## src/rtl/addr_delocator.sv

```systemverilog
// addr_delocator: splits a flat position address into inner/outer coordinates.
// Data words are divided by locate_dim_size with a 1-bit/cycle restoring divider;
// inner = remainder, outer = quotient. Control tokens are copied to both outputs.
module addr_delocator #(
  parameter int DATA_W  = 16,
  parameter int DIV_CYC = DATA_W
) (
  input  logic              clk,
  input  logic              rst,
  input  logic              clk_en,
  input  logic              flush,
  input  logic              tile_en,
  input  logic [DATA_W-1:0] locate_dim_size,
  input  logic [DATA_W:0]   addr_in,
  input  logic              addr_in_valid,
  output logic              addr_in_ready,
  output logic [DATA_W:0]   coord_out_0,
  output logic              coord_out_0_valid,
  input  logic              coord_out_0_ready,
  output logic [DATA_W:0]   coord_out_1,
  output logic              coord_out_1_valid,
  input  logic              coord_out_1_ready
);

  localparam int CNT_W = (DIV_CYC > 1) ? $clog2(DIV_CYC) : 1;
  localparam logic [CNT_W-1:0] CNT_LAST = CNT_W'(DIV_CYC - 1);
  localparam logic [CNT_W-1:0] CNT_ONE  = CNT_W'(1);
  localparam logic [CNT_W-1:0] CNT_ZERO = CNT_W'(0);

  typedef enum logic [1:0] {
    IDLE = 2'd0,
    DIV  = 2'd1,
    OUT  = 2'd2
  } state_t;

  state_t            state_r;
  // Dividend shifts out of the MSB while quotient bits shift into the LSB.
  logic [DATA_W-1:0] dq_r;
  // One bit wider than the divisor so the shifted partial remainder never overflows.
  logic [DATA_W:0]   rem_r;
  logic [CNT_W-1:0]  cnt_r;
  logic [DATA_W:0]   coord0_r;
  logic [DATA_W:0]   coord1_r;
  logic              taken0_r;
  logic              taken1_r;

  logic              gate_s;
  logic              hs_in_s;
  logic              hs0_s;
  logic              hs1_s;
  logic              taken0_nx_s;
  logic              taken1_nx_s;
  logic [DATA_W:0]   rem_shift_s;
  logic              rem_ge_s;
  logic [DATA_W:0]   rem_sub_s;
  logic [DATA_W-1:0] dq_nx_s;

  // Handshakes are only honoured with the tile enabled, the clock enabled and no clear pending.
  assign gate_s            = clk_en & tile_en & ~rst & ~flush;
  assign addr_in_ready     = (state_r == IDLE) & gate_s;
  assign coord_out_0_valid = (state_r == OUT) & ~taken0_r & gate_s;
  assign coord_out_1_valid = (state_r == OUT) & ~taken1_r & gate_s;
  assign coord_out_0       = coord0_r;
  assign coord_out_1       = coord1_r;

  assign hs_in_s     = addr_in_valid & addr_in_ready;
  assign hs0_s       = coord_out_0_valid & coord_out_0_ready;
  assign hs1_s       = coord_out_1_valid & coord_out_1_ready;
  assign taken0_nx_s = taken0_r | hs0_s;
  assign taken1_nx_s = taken1_r | hs1_s;

  // Restoring step: a set bit shifted out of rem_r means the true value already exceeds the divisor.
  assign rem_shift_s = {rem_r[DATA_W-1:0], dq_r[DATA_W-1]};
  assign rem_ge_s    = rem_r[DATA_W] | (rem_shift_s >= {1'b0, locate_dim_size});
  assign rem_sub_s   = rem_ge_s ? (rem_shift_s - {1'b0, locate_dim_size}) : rem_shift_s;
  assign dq_nx_s     = {dq_r[DATA_W-2:0], rem_ge_s};

  // Control FSM plus divider datapath and registered output words.
  always_ff @(posedge clk) begin
    if (rst || flush) begin
      state_r  <= IDLE;
      dq_r     <= '0;
      rem_r    <= '0;
      cnt_r    <= CNT_ZERO;
      coord0_r <= '0;
      coord1_r <= '0;
      taken0_r <= 1'b0;
      taken1_r <= 1'b0;
    end else if (clk_en) begin
      case (state_r)
        IDLE: begin
          if (hs_in_s) begin
            if (addr_in[DATA_W]) begin
              coord0_r <= addr_in;
              coord1_r <= addr_in;
              state_r  <= OUT;
            end else if (locate_dim_size == '0) begin
              coord0_r <= {1'b0, addr_in[DATA_W-1:0]};
              coord1_r <= '0;
              state_r  <= OUT;
            end else begin
              dq_r    <= addr_in[DATA_W-1:0];
              rem_r   <= '0;
              cnt_r   <= CNT_LAST;
              state_r <= DIV;
            end
          end
        end
        DIV: begin
          dq_r  <= dq_nx_s;
          rem_r <= rem_sub_s;
          if (cnt_r == CNT_ZERO) begin
            coord1_r <= {1'b0, dq_nx_s};
            coord0_r <= {1'b0, rem_sub_s[DATA_W-1:0]};
            state_r  <= OUT;
          end else begin
            cnt_r <= cnt_r - CNT_ONE;
          end
        end
        OUT: begin
          if (taken0_nx_s && taken1_nx_s) begin
            taken0_r <= 1'b0;
            taken1_r <= 1'b0;
            state_r  <= IDLE;
          end else begin
            taken0_r <= taken0_nx_s;
            taken1_r <= taken1_nx_s;
          end
        end
        default: begin
          state_r <= IDLE;
        end
      endcase
    end
  end

endmodule

```

## config.mk

```make
export PLATFORM = asap7
export DESIGN_NAME = addr_delocator
export DESIGN_NICKNAME = d
export VERILOG_FILES = /design/src/rtl/addr_delocator.sv
export SDC_FILE = /design/constraint.sdc
export NUM_CORES = 1
export LEC_CHECK = 0
export BUFFER_PORTS_ARGS = -buffer_cell BUFx2_ASAP7_75t_R
export CAP_MARGIN = 20
export CORE_ASPECT_RATIO = 0.5
export CORE_UTILIZATION = 40
export CORNER = BC
export DETAILED_ROUTE_END_ITERATION = 16
export RECOVER_POWER = 100
export SLEW_MARGIN = 5
export SYNTH_ARGS = -nofsm -noshare
export SYNTH_HDL_FRONTEND = slang
export SYNTH_SLANG_ARGS = --single-unit
export TNS_END_PERCENT = 30
```

## constraint.sdc

```tcl
# times in ps, capacitances in fF
create_clock -name clk -period 420 [get_ports clk]
set_clock_uncertainty 5 [all_clocks]
set_input_delay 42 -clock clk [delete_from_list [all_inputs] [get_ports clk]]
set_output_delay 42 -clock clk [all_outputs]
set_load 1 [all_outputs]
```

* Yosys cells after proc, flatten, opt, wreduce, memory -nomap -nowiden
Index checks and enable logic that the tools add are counted.
** Operators by class
- Add/subtract/negate cells :: 2
- $lt $le $gt $ge :: 1
- Eq/ne operators :: 9
- Muxes and demuxes :: 32
- Bitwise operators :: 18
- Reductions and logical operators :: 11
** Operator list (count)
- 17-bit 2-to-1 mux :: 12
- 17-bit one-hot mux with 2 select lines :: 3
- 16-bit 2-to-1 mux :: 3
- 16-bit one-hot mux with 2 select lines :: 1
- 17-bit by 16-bit >= comparator with 1-bit output :: 1
- 17-bit by 16-bit subtractor with 17-bit output :: 1
- 16-bit logical NOT :: 1
- 4-bit 2-to-1 mux :: 4
- 1-bit AND :: 11
- 2-bit 2-to-1 mux :: 5
- 2-bit inequality test (second input constant) :: 5
- 5-bit AND reduction :: 2
- 4-bit one-hot mux with 2 select lines :: 1
- 2-bit one-hot mux with 3 select lines :: 1
- 6-bit AND reduction :: 1
- 4-bit logical NOT :: 1
- 1-bit inverter :: 4
- 4-bit AND reduction :: 1
- 4-bit by 1-bit subtractor with 4-bit output (second input constant) :: 1
- 3-bit by 2-bit inequality test with 1-bit output (second input constant) :: 1
- 1-bit bitwise OR :: 3
- 2-bit by 1-bit equality test with 1-bit output (second input constant) :: 1
- 2-bit equality test (second input constant) :: 1
- 2-bit logical NOT :: 1
- other kinds (6) :: 7
** Storage, ports and cells
- Bits in registers :: 75
- Logic and storage cells :: 81

* Longest topological paths before layout
Gate-level depths: netlist of run 1.
- Depth after elaboration :: 9
- Depth in mapped cells :: 12
- Depth with buffers taken out :: 11

* Worst setup path after synthesis of run 1
Ideal clock, no wire load.
- Path kind :: reg-to-reg
- Start point :: register dq_r[15]
- End point :: register coord0_r[12] (netlist: coord_out_0[12])
- Setup time :: 15.2 ps
- Arrival :: 274.1 ps
- Data required time :: 399.8 ps
- Path slack :: 125.7 ps
- Cell stages (with the launch flop) :: 12
- Path buffers :: 0
- Period minus slack after synthesis :: 294.3 ps
- Path through :: DFFHQNx1 -> AND2x2 -> FAx1 -> INVx1 -> AO21x1 -> AO221x1 -> OA211x2 -> OA31x2 -> XOR2x2 -> AND3x1 -> OA21x2 -> OA211x2
** On the way
- Longest elaborated chain between the ends :: 5
- Elaborated cells on any way between the ends :: 6
** Ends and longest elaborated chain
- start, declared :: RTL line 38 : logic [DATA_W-1:0] dq_r;
- start signal, assigned :: RTL line 102 : dq_r <= addr_in[DATA_W-1:0];
- start signal, assigned :: RTL line 110 : dq_r <= dq_nx_s;
- 17-bit by 16-bit >= comparator with 1-bit output :: RTL line 74 : assign rem_ge_s = rem_r[DATA_W] | (rem_shift_s >= {1'b0, locate_dim_size});
- 1-bit bitwise OR :: RTL line 74
- 17-bit 2-to-1 mux (*) :: RTL line 75 : assign rem_sub_s = rem_ge_s ? (rem_shift_s - {1'b0, locate_dim_size}) : rem_shift_s;
- 17-bit 2-to-1 mux (*) :: RTL line 112 : if (cnt_r == CNT_ZERO) begin
- 17-bit one-hot mux with 2 select lines (*) :: RTL line 90 : case (state_r)
- end signal, assigned :: RTL line 94 : coord0_r <= addr_in;
- end signal, assigned :: RTL line 98 : coord0_r <= {1'b0, addr_in[DATA_W-1:0]};
- end signal, assigned :: RTL line 114 : coord0_r <= {1'b0, rem_sub_s[DATA_W-1:0]};
- end, declared :: RTL line 42 : logic [DATA_W:0] coord0_r;
Every way passes the cells marked *; elsewhere a longest branch is shown, timed or not. The select of a mux whose other input is x is not followed.
A chain may end at the register's enable or synchronous reset.

* Final worst setup path of run 1
- Start point :: register state_r[0]
- End point :: register coord0_r[14] (netlist: coord_out_0[14])
** On the way
- Longest elaborated chain between the ends :: 5
- Elaborated cells on any way between the ends :: 10
** Ends and longest elaborated chain
- start, declared :: RTL line 36 : state_t state_r;
- start signal, assigned :: RTL line 81 : state_r <= IDLE;
- start signal, assigned :: RTL line 96 : state_r <= OUT;
- start signal, assigned :: RTL line 100 : state_r <= OUT;
- 2-bit logical NOT :: RTL line 60, 90
- 1-bit AND :: RTL line 60 : assign addr_in_ready = (state_r == IDLE) & gate_s;
- 1-bit AND :: RTL line 66 : assign hs_in_s = addr_in_valid & addr_in_ready;
- 2-bit inequality test (no line)
- 5-bit AND reduction (no line)
Parallel ways exist; a longest one is shown, timed or not.

==> results, run 1 <==
- The flow ran to the end, and the final reports show no timing, DRC or antenna violations.
- In this run the core area contains 35 standard-cell rows.
- The first detailed-routing pass ran for 4 iterations.
- The slowest stage of the critical path is the BUFx2 cell.
- Setup repair after global routing left no endpoint under its margin.
- Entering global routing, the biggest net connects 70 pins.
- The wire length of the first global-routing pass is 2.54 mm.
- Detailed routing placed a total of 681 um of wire on M3.
- In this run the deepest clock path goes through 2 buffers.
- The capturing point of the worst reg2reg path is coord_out_0[14].
- The startpoint identified for the worst register-to-register timing path is state_r[0].
- After technology mapping, the gate count stands at 612.
- The number of input and output port buffers inserted is 77.
- The proportion of synthesized chip area in sequential cells is 0.290.
- The H-tree was split into 3 levels.
- The library cell used most frequently in the layout, excluding fill and tap cells, is BUFx2.
- The tightest min-delay check is of the in2reg type.
- After synthesis, the largest family of logic cells by area is compound AO/OA/AOI/OAI gates.
- At the pin with the least slew margin, the transition time is 163 ps.
- The routability-driven placement congestion ratio is 0.549.
- The post-synthesis adder-cell area fraction is 0.0257.
- The setup check on the worst reg-to-reg path leaves a slack of 68 ps.
- The routed design has 1.60 mm of wire.
- The main flop type after synthesis is DFFHQNx1.
- In this run, post-CTS hold repair placed 0 buffers.
- The capture point of the critical path is coord_out_0[14].
- The number of global-route vias before repair is 5,047.
- In the synthesized netlist the async set-or-reset flop fraction comes to 0.
- In the global route stage, overall resource usage came out at 0.0785.
- Based on the critical path, the design can be clocked at up to 2840 MHz.
- Together, buffers and inverters on the worst path number 2.
- The detailed-routed wire length on M4 is 123 um.
- TritonCTS built the clock tree.
- The net count after synthesis is 654.
- The number of hold violations in the final report is 0.
- Data on the critical path arrives at its endpoint at 386 ps.
- The I/O pin count is 78.
- The count of synthesis-stage warnings from yosys is 1.
- The clock reaches the later pin of the worst-skew pair after 47 ps.
- For the worst setup path, the data required time is 454 ps.
- The initial core utilization is 0.409.
- The number of violations reported at the end of detailed-routing iteration 0 is 136.
- Signal routing reaches up to M5.
- The register bit total from synthesis is 74.
- The number of distinct library cells after synthesis is 43.
- The endpoint class of the critical path is a flip-flop.
- The final setup violation count is 0.
- The worst reg2reg path depth is 8.
- In this run the worst path has a maximum fanout of 50.
- Tracing the worst setup path back leads to its startpoint at state_r[0].
- The root buffer cell is BUFx4.
- The number of max-slew violations in the final report is 0.
- The cell leakage power is 52.7 nW.
- The critical path runs through a total of 8 cells.
- Max-cap violations in this run came to 0.
- Using the TritonRoute via totals, the vias-per-cell ratio works out to 7.64.
- Averaged over all synthesized cells, the footprint is 0.122 sq um.
- Detailed routing inserted a total of 5,567 vias.
- In the final design database the tool counted 697 nets.
- The critical setup path kind is reg2reg.
- The post-layout total power is 0.483 mW.
- After layout, the minimum clock period comes to 352 ps.
- Dividing the final minimum period by the clock period gives 0.838.
- Measured against its own limit, the worst slew margin works out to 0.490.
- The floorplan step defined a core boundary enclosing 182 sq um.
- The worst hold slack after final layout is 15.5 ps.
- The number of inserted diodes is 0.
- The chip width is 21.3 um.
- The clock input transition at the sequential cells of the worst setup and hold paths is 17 ps.
- The layout-stage area growth over the synthesis result is 6.88%.
- The mapped netlist covers 74.4 sq um.
- In the layout the commonest cells are BUFx2 (88), DFFHQNx1 (74), NAND2x1 (67), AO21x1 (63), INVx1 (62).
- In the routed design, unresolved DRC markers number 0.
- The critical path's top delay family is simple AND/OR/NAND/NOR gates.
- The worst ir drop on vdd is 1710 uV.
- Summed over all failing endpoints, the final setup total negative slack is 0 ps.
- After detailed routing, the average wire length per cell comes to 2.19 um.
- In this run the remaining antenna-violating nets after routing total 0.
- The longest individual stage delay on the worst path is 75 ps.
- Once the clock tree was built, the setup fixing pass inserted 0 buffers.
- The HPWL after detailed placement is 1.18 mm.
- Of the cells placed in the final design, the portion with a size suffix greater than 1 is 0.393.
- The total clock buffers created by CTS is 9.
- Of the total synthesized cell area, the portion taken by XOR and XNOR cells is 0.0725.
- Of the total synthesized cell area, the portion taken by AND, OR, NAND and NOR gates is 0.233.
- For this design the ratio of total power to cell area is 6080 mW/mm^2.
- The number of gates given a new drive strength after cts is 0.
- The startpoint type of the worst setup path is a flip-flop.
- The die area is 248 sq um.
- The post-synthesis compound-gate area fraction was 0.285.
- The leftover overflow at the end of global routing is 0.
- The critical path goes through INVx1 > AND2x2 > AO21x1 > OR2x2 > BUFx2 > NAND2x1 > AND3x1 > OA21x2.
- The clock net in this run drives a total of 74 sinks.
- In the final routing, the length of wire on M2 measures 734 um.
- The die boundary height is 11.6 um.
tightest hold or removal path: cells and delay by family:
| kind | cells | cell delay (ps) |
|---|---|---|
| simple gates | 1 | 18 |
| buf+inv | 1 | 11 |
| compound gates | 1 | 7 |
cell usage after synthesis, types with 3 or more instances:
master / instances / area share
DFFHQNx1: 74 / 0.29
NAND2x1: 67 / 0.079
AO21x1: 63 / 0.074
INVx1: 62 / 0.036
OA211x2: 45 / 0.071
BUFx2: 31 / 0.030
AND2x2: 25 / 0.029
OA21x2: 25 / 0.034
AND3x1: 24 / 0.028
NOR2x1: 24 / 0.028
XOR2x2: 16 / 0.034
AO32x1: 15 / 0.024
OR2x2: 14 / 0.016
MAJx2: 13 / 0.023
BUFx3: 12 / 0.014
OR3x1: 11 / 0.013
AOI21x1: 10 / 0.016
XNOR2x2: 10 / 0.022
AND4x1: 8 / 0.011
OAI21x1: 7 / 0.011
AOI211x1: 5 / 0.012
OA22x2: 5 / 0.0098
AND5x1: 4 / 0.0063
BUFx6f: 4 / 0.0078
OA31x2: 4 / 0.012
XOR2x1: 4 / 0.0094
BUFx4f: 3 / 0.0047
OR4x1: 3 / 0.0041
XNOR2x1: 3 / 0.0071
state kept, by name (all words and copies together), names as in the netlist:
signal,cells
cnt_r,4
coord_out_0,17
coord_out_1,16
dq_r,16
rem_r,17
state_r,2
taken0_r,1
taken1_r,1
stage by stage:
stage | std cells | worst slack (ps) | instance area [sq um] | util
floorplan | 612 | 126 | 74.4 | -
global placement | 714 | 89.8 | 78.3 | 0.431
detailed placement | 714 | 86.3 | 78.3 | 0.431
CTS | 729 | 91.7 | 79.7 | 0.438
global route | 729 | 56.9 | 79.5 | 0.438
finish | 729 | 68.2 | 79.5 | 0.438
area by class of cell:
| cell class | count | area (sq um) |
|---|---|---|
| clock buffers | 15 | 1.36 |
| fillers | 982 | 102 |
| inverters | 62 | 2.71 |
| multi-input cells | 426 | 45.8 |
| flip-flops and latches | 74 | 21.6 |
| well taps | 70 | 2.04 |
| repair buffers | 82 | 5.98 |
cell families (layout without fill, tap and decap cells):
family / Yosys count / count (layout)
flops: 74 / 74
simple gates: 190 / 190
xor+xnor: 33 / 33
compound gates: 189 / 189
fa+ha+maj: 14 / 14
buf+inv: 112 / 159
power by group:
part | leakage [nW] | switching [mW] | total, mW | internal (mW)
clock | 0.946 | 0.0873 | 0.157 | 0.0693
sequential | 12.2 | 0.000671 | 0.267 | 0.266
combinational | 39.6 | 0.0325 | 0.0599 | 0.0273
per-layer routing:
| layer | up-vias | track usage |
|---|---|---|
| M1 | 2190 | - |
| M2 | 3026 | 0.202 |
| M3 | 285 | 0.139 |
| M4 | 66 | 0.0222 |
| M5 | 0 | 0.0215 |
| M6 | 0 | 0 |
| M7 | - | 0 |
how the worst min path moves through the flow:
stage,from,end,cells after the start
2_1_floorplan,coord_out_0[6],coord_out_0[6],1
3_3_place_gp,coord_out_0[6],coord_out_0[6],1
3_5_place_dp,coord_out_0[6],coord_out_0[6],1
4_1_cts,flush,state_r[1],3
5_1_grt,flush,state_r[1],3
6_report,flush,state_r[1],3
Note: power is estimated with default switching activity, not from simulation.
==> run 2, diff against run 1 <==
clock period = 340 ps   (was 420 ps; I/O delays follow)
==> results, run 2 (same netlist as run 1, synthesis figures left out) <==
- The run finished with clean final reports.
- The worst-skew pair later-pin latency was 48 ps (about the same).
- The chip width is 21.3 um (unchanged).
- The capturing point of the worst reg2reg path is coord_out_0[6].
- The wire length on M3 is 698 um (+2.5%).
- The number of max-slew violations in the final report is 0 (unchanged).
- The minimum setup slack in the final design is 17.3 ps (-50.9 ps).
- The DRC violation count after routing is 0 (unchanged).
- The fraction of final layout cells with drive strength greater than 1 is 0.409 (+0.0159).
- The routability-driven placement congestion ratio is 0.563 (+2.5%).
- The clock input transition at the sequential cells of the worst setup and hold paths is 19 ps (+2 ps).
- The area of the placeable core is 182 sq um (unchanged).
- The number of sinks driven by the clock tree was 74 (unchanged).
- The sum of net half-perimeters after detailed placement came to 1.26 mm (+7.2%).
- The number of detailed-routing iterations run before antenna repair is 3 (-1).
- The leftover overflow at the end of global routing came to 0 (unchanged).
- The instance area after placement is 79.7 sq um (+1.8%).
- The global routing usage summed across all routing layers was 0.0823 (+0.00382).
- The cell sitting at the root of the clock tree is a BUFx4.
- The worst reg2reg path depth is 10 (+2).
- The die boundary height is 11.6 um (unchanged).
- The count of nets left with antenna violations after detail routing is 0 (unchanged).
- The I/O pin count is 78 (unchanged).
- The required time of the critical path was 371 ps (-83 ps).
- The M2 routed wirelength after detailed routing is 783 um (+6.7%).
- The critical path is of the reg2reg type.
- The detailed-route wire length was 1.69 mm (+5.6%).
- The number of cell rows is 35 (unchanged).
- The worst register-to-register path begins at rem_r[1].
- The total negative setup slack is 0 ps (unchanged).
- The number of violations reported at the end of detailed-routing iteration 0 was 168 (+24%).
- The most common cell after layout, fill and taps aside is BUFx2.
- The number of H-tree levels is 3 (unchanged).
- The minimum setup slack among reg-to-reg paths is 17 ps (-51 ps).
- The detailed-routed wire length on M4 is 149 um (+21%).
- The pre-CTS worst setup slack is 19.0 ps (-67.3 ps).
- The startpoint identified for the worst hold timing path is coord_out_0_ready.
- The number of input and output port buffers inserted is 77 (unchanged).
- The final cell utilization of the core is 0.448 (+0.0108).
- The number of vias per cell is 7.61 (-0.30%).
- The number of buffers between clock root and the deepest sink came to 2 (unchanged).
- The highest fanout seen on the critical path came to 13 (-74%).
- The arrival time reported for the critical path endpoint is 354 ps (-32 ps).
- The upper clock frequency limit was 3100 MHz (+9.0%).
- The total clock buffers created by CTS was 9 (unchanged).
- The detailed-route wire length per cell is 2.27 um (+3.4%).
- The cell leakage power is 55.7 nW (+5.7%).
- The fraction of the cycle the final worst path needs was 0.949 (+0.112).
- The number of vias in the routed layout is 5,672 (+1.9%).
- The end point of the worst hold path is taken0_r.
- The number of global-route vias before repair is 5,059 (+0.24%).
- The largest net degree at the start of global routing is 70 (unchanged).
- The time the final worst path needs with I/O delays and setup is 323 ps (-29.1 ps).
- STA classifies the critical path startpoint as a flip-flop.
- The library cells used most frequently in the layout, excluding fill and tap cells, are BUFx2 (87), DFFHQNx1 (74), NAND2x1 (67), AO21x1 (63), INVx1 (62).
- The power density over the cells is 8090 mW/mm^2 (+33%).
- The relative slew slack was 0.459 (-0.0310).
- The count of cells along the worst hold path is 3 (unchanged).
- The worst ir drop on vdd is 2600 uV (+52%).
- The count of nets after finishing came to 712 (+2.2%).
- The initial core utilization is 0.409 (unchanged).
- The count of hold buffers inserted by post-cts repair was 0 (unchanged).
- Compared with the post-synthesis result, the final layout area differs by 9.51%.
- The number of hold violations in the final report came to 0 (unchanged).
- The post-layout total power is 0.659 mW (+36%).
- The min-delay analysis places its worst path in the category in2reg.
- The die area is 248 sq um (unchanged).
- STA classifies the critical path endpoint as a flip-flop.
- The number of inserted diodes was 0 (unchanged).
- Setup repair after global routing left no endpoint under its margin.
- The area of all placed cells without fillers came to 81.5 sq um (+2.5%).
- The final setup violation count is 0 (unchanged).
- The number of max-cap violations is 0 (unchanged).
- The wire length of the first global-routing pass came to 2.61 mm (+2.7%).
- TritonCTS built the clock tree.
- The post-CTS setup buffer count is 0 (unchanged).
- The actual transition at the worst max-transition pin was 173 ps (+9.93 ps).
- The number of gates given a new drive strength after cts was 0 (unchanged).
run 2: cell type report:
type,count,area [sq um]
Inverter,62,2.71
Timing Repair Buffer,97,7.32
Fill cell,952,100
Sequential cell,74,21.6
Tap cell,70,2.04
Clock buffer,16,1.95
Multi-Input combinational cell,426,45.9
run 2: per-stage QoR:
| stage | hold slack (ps) | cells |
|---|---|---|
| after floorplan | 34.0 | 612 |
| after global placement | 35.7 | 729 |
| after detailed placement | 35.9 | 729 |
| after CTS | 7.61 | 745 |
| after global routing | 6.53 | 745 |
| final | 9.80 | 745 |
run 2: how the worst max path moves through the flow:
stage	startpoint	endpoint	slack (ps)	cells after the start
floorplan	dq_r[15]	coord_out_0[12]	46	11
global placement	rem_r[1]	coord_out_0[6]	24	10
detailed placement	rem_r[1]	coord_out_0[6]	19	10
CTS	rem_r[1]	coord_out_0[6]	19	10
global route	rem_r[1]	coord_out_0[6]	6	10
finish	rem_r[1]	coord_out_0[6]	17	10
run 2: power breakdown:
| group | switching, mW | internal (mW) |
|---|---|---|
| logic | 0.0406 | 0.0337 |
| registers | 0.000845 | 0.328 |
| clock network | 0.115 | 0.140 |
| total | 0.157 | 0.502 |
run 2: per-layer routing:
metal,global-route usage,part of all wire
M2,0.219,0.46
M3,0.138,0.41
M4,0.0242,0.088
M5,0.0230,0.034
M6,0,0
M7,0,0
run 2: worst max-delay path, stage by stage (launching register included):
cell	delay, ps
DFFHQNx1	58
XOR2x2	31
AND5x1	32
AND4x2	32
AOI211x1	15
AOI21x1	40
BUFx3	33
AND2x2	18
XNOR2x2	22
AOI21x1	8
AOI211x1	12
==> run 3, diff against run 2 <==
clock period = 320 ps   (was 340 ps; I/O delays follow)
==> results, run 3 (same netlist as run 1, synthesis figures left out) <==
- The run finished with clean final reports.
- The M2 usage is 0.223 (+0.00468).
- Relative to the synthesized area, the layout overhead comes to 10.3%.
- The number of gates given a new drive strength after cts came to 0 (unchanged).
- The cell leakage power is 56.3 nW (+0.97%).
- The largest net degree at the start of global routing came to 70 (unchanged).
- The total clock buffers created by CTS came to 9 (unchanged).
- The number of inserted diodes is 0 (unchanged).
- Setup repair after global routing left no endpoint under its margin.
- The total negative setup slack is 0 ps (unchanged).
- The number of max-slew violations in the final report came to 0 (unchanged).
- The worst hold slack after final layout was 6.49 ps (-3.31 ps).
- The number of cell rows was 35 (unchanged).
- The number of H-tree levels was 3 (unchanged).
- The endpoint class of the critical path is a flip-flop.
- The critical path goes through XOR2x1 > AND4x1 > AND4x2 > AOI211x1 > AOI21x1 > BUFx3 > AND2x2 > XNOR2x2 > AOI21x1 > AOI211x1.
- The wire length of the first global-routing pass came to 2.64 mm (+1.1%).
- The number of buffer and inverter stages on the critical path is 1 (unchanged).
- The global routing M4 resource utilization was 0.0187 (-0.00547).
- The type of the most critical hold path is in2reg.
- The area of the placeable core was 182 sq um (unchanged).
- The number of vias in the routed layout came to 5,749 (+1.4%).
- M2 is the most crowded layer.
- The die boundary height is 11.6 um (unchanged).
- The die area is 248 sq um (unchanged).
- The sum of net half-perimeters after detailed placement came to 1.26 mm (-0.34%).
- The global routing usage summed across all routing layers was 0.0821 (-0.000187).
- The fraction of the cycle the final worst path needs came to 0.952 (+0.00279).
- The detailed-route wire length is 1.68 mm (-0.24%).
- The routability-driven placement congestion ratio is 0.555 (-1.4%).
- The longest individual stage delay on the worst path was 52 ps (-6 ps).
- The relative slew slack is 0.500 (+0.0406).
- The clock input transition at the sequential cells of the worst setup and hold paths is 18 ps (about the same).
- The post-layout total power is 0.714 mW (+8.4%).
- The power density over the cells is 8710 mW/mm^2 (+7.7%).
- The number of hold violations in the final report is 0 (unchanged).
- The number of input and output port buffers inserted is 77 (unchanged).
- The post-CTS setup buffer count is 0 (unchanged).
- The count of nets left with antenna violations after detail routing is 0 (unchanged).
- The count of hold buffers inserted by post-cts repair is 0 (unchanged).
- The time the final worst path needs with I/O delays and setup is 305 ps (-18.1 ps).
- The number of max-cap violations came to 0 (unchanged).
- The number of sinks driven by the clock tree came to 74 (unchanged).
- The library cell used most frequently in the layout, excluding fill and tap cells, is BUFx2.
- The number of violations reported at the end of detailed-routing iteration 0 is 153 (-8.9%).
- The actual transition at the worst max-transition pin is 160 ps (-13.0 ps).
- The detailed-route wire length per cell was 2.24 um (-1.0%).
- STA classifies the critical path startpoint as a flip-flop.
- TritonCTS built the clock tree.
- The count of nets after finishing is 718 (+0.84%).
- The highest fanout seen on the critical path is 13 (unchanged).
- The I/O pin count is 78 (unchanged).
- The number of vias per cell is 7.66 (+0.55%).
- The number of global-route vias before repair came to 5,097 (+0.75%).
- The count of non-filler cells in the finished layout is 751 (+0.81%).
- The setup path with the least slack is of type reg2reg.
- The library cells used most frequently in the layout, excluding fill and tap cells, are BUFx2 (86), DFFHQNx1 (74), NAND2x1 (67), AO21x1 (63), INVx1 (62).
- The root buffer cell is BUFx4.
- The critical path's top delay family is simple AND/OR/NAND/NOR gates.
- The worst-skew pair later-pin latency is 47 ps (about the same).
- The worst ir drop on vdd is 2900 uV (+12%).
- The upper clock frequency limit is 3280 MHz (+5.9%).
- The DRC violation count after routing is 0 (unchanged).
- The number of buffers between clock root and the deepest sink was 2 (unchanged).
- The total of fill cells in the finished design is 976 (+2.5%).
- The cell total after placement is 735 (+0.82%).
- The initial core utilization was 0.409 (unchanged).
- The arrival time reported for the critical path endpoint is 335 ps (-19 ps).
- The chip width is 21.3 um (unchanged).
- The fraction of final layout cells with drive strength greater than 1 is 0.414 (+0.00521).
- The required time of the critical path was 350 ps (-21 ps).
- The slowest stage of the critical path is the DFFHQNx1 cell.
- The global routing M3 resource utilization is 0.139 (+0.00112).
- The final setup violation count was 0 (unchanged).
- The number of detailed-routing iterations run before antenna repair was 4 (+1).
- The leftover overflow at the end of global routing is 0 (unchanged).
- The final cell utilization of the core was 0.452 (+0.00313).
-- run 3: final timing paths --
check	cells past startpoint	from	to	slack (ps)
worst min register to register	1	coord_out_0[6]	coord_out_0[6]	36
worst max register to register	10	rem_r[12]	coord_out_0[6]	15
worst max-delay path	10	rem_r[12]	coord_out_0[6]	15
worst min-delay path	3	flush	state_r[1]	6
-- run 3: power breakdown --
part	internal [mW]	switching (mW)
clock network	0.155	0.130
registers	0.348	0.000875
logic	0.0368	0.0435
total	0.540	0.174
-- run 3: area by class of cell --
type                            count  area [sq um]  share of cell area
Inverter                           62          2.71              0.0331
Tap cell                           70          2.04              0.0249
Clock buffer                       14          1.94              0.0236
Timing Repair Buffer              103          7.76              0.0946
Sequential cell                    74          21.6               0.263
Multi-Input combinational cell    426          45.9               0.559
Clock inverter                      2         0.146             0.00178
-- run 3: worst register-to-register path: cells and delay by family, from the launching register on --
| family | cells | stage delay [ps] |
|---|---|---|
| and+or+nand+nor | 3 | 83 |
| AOI/OAI and AO/OA | 4 | 67 |
| xor gates and xnor gates | 2 | 55 |
| DFF | 1 | 52 |
| buffers and inverters | 1 | 31 |
-- run 3: stage by stage --
stage                     area, sq um  setup slack, ps
final                            82.0             15.4
after floorplan                  74.4             25.7
after global routing             82.0             5.61
after CTS                        82.2             19.0
after global placement           80.1             21.7
after detailed placement         80.1             17.8
-- run 3: layer usage --
metal,routed length [um],share of wire
M2,816,0.48
M3,700,0.42
M4,112,0.067
M5,54,0.032
M6,0,0
M7,0,0
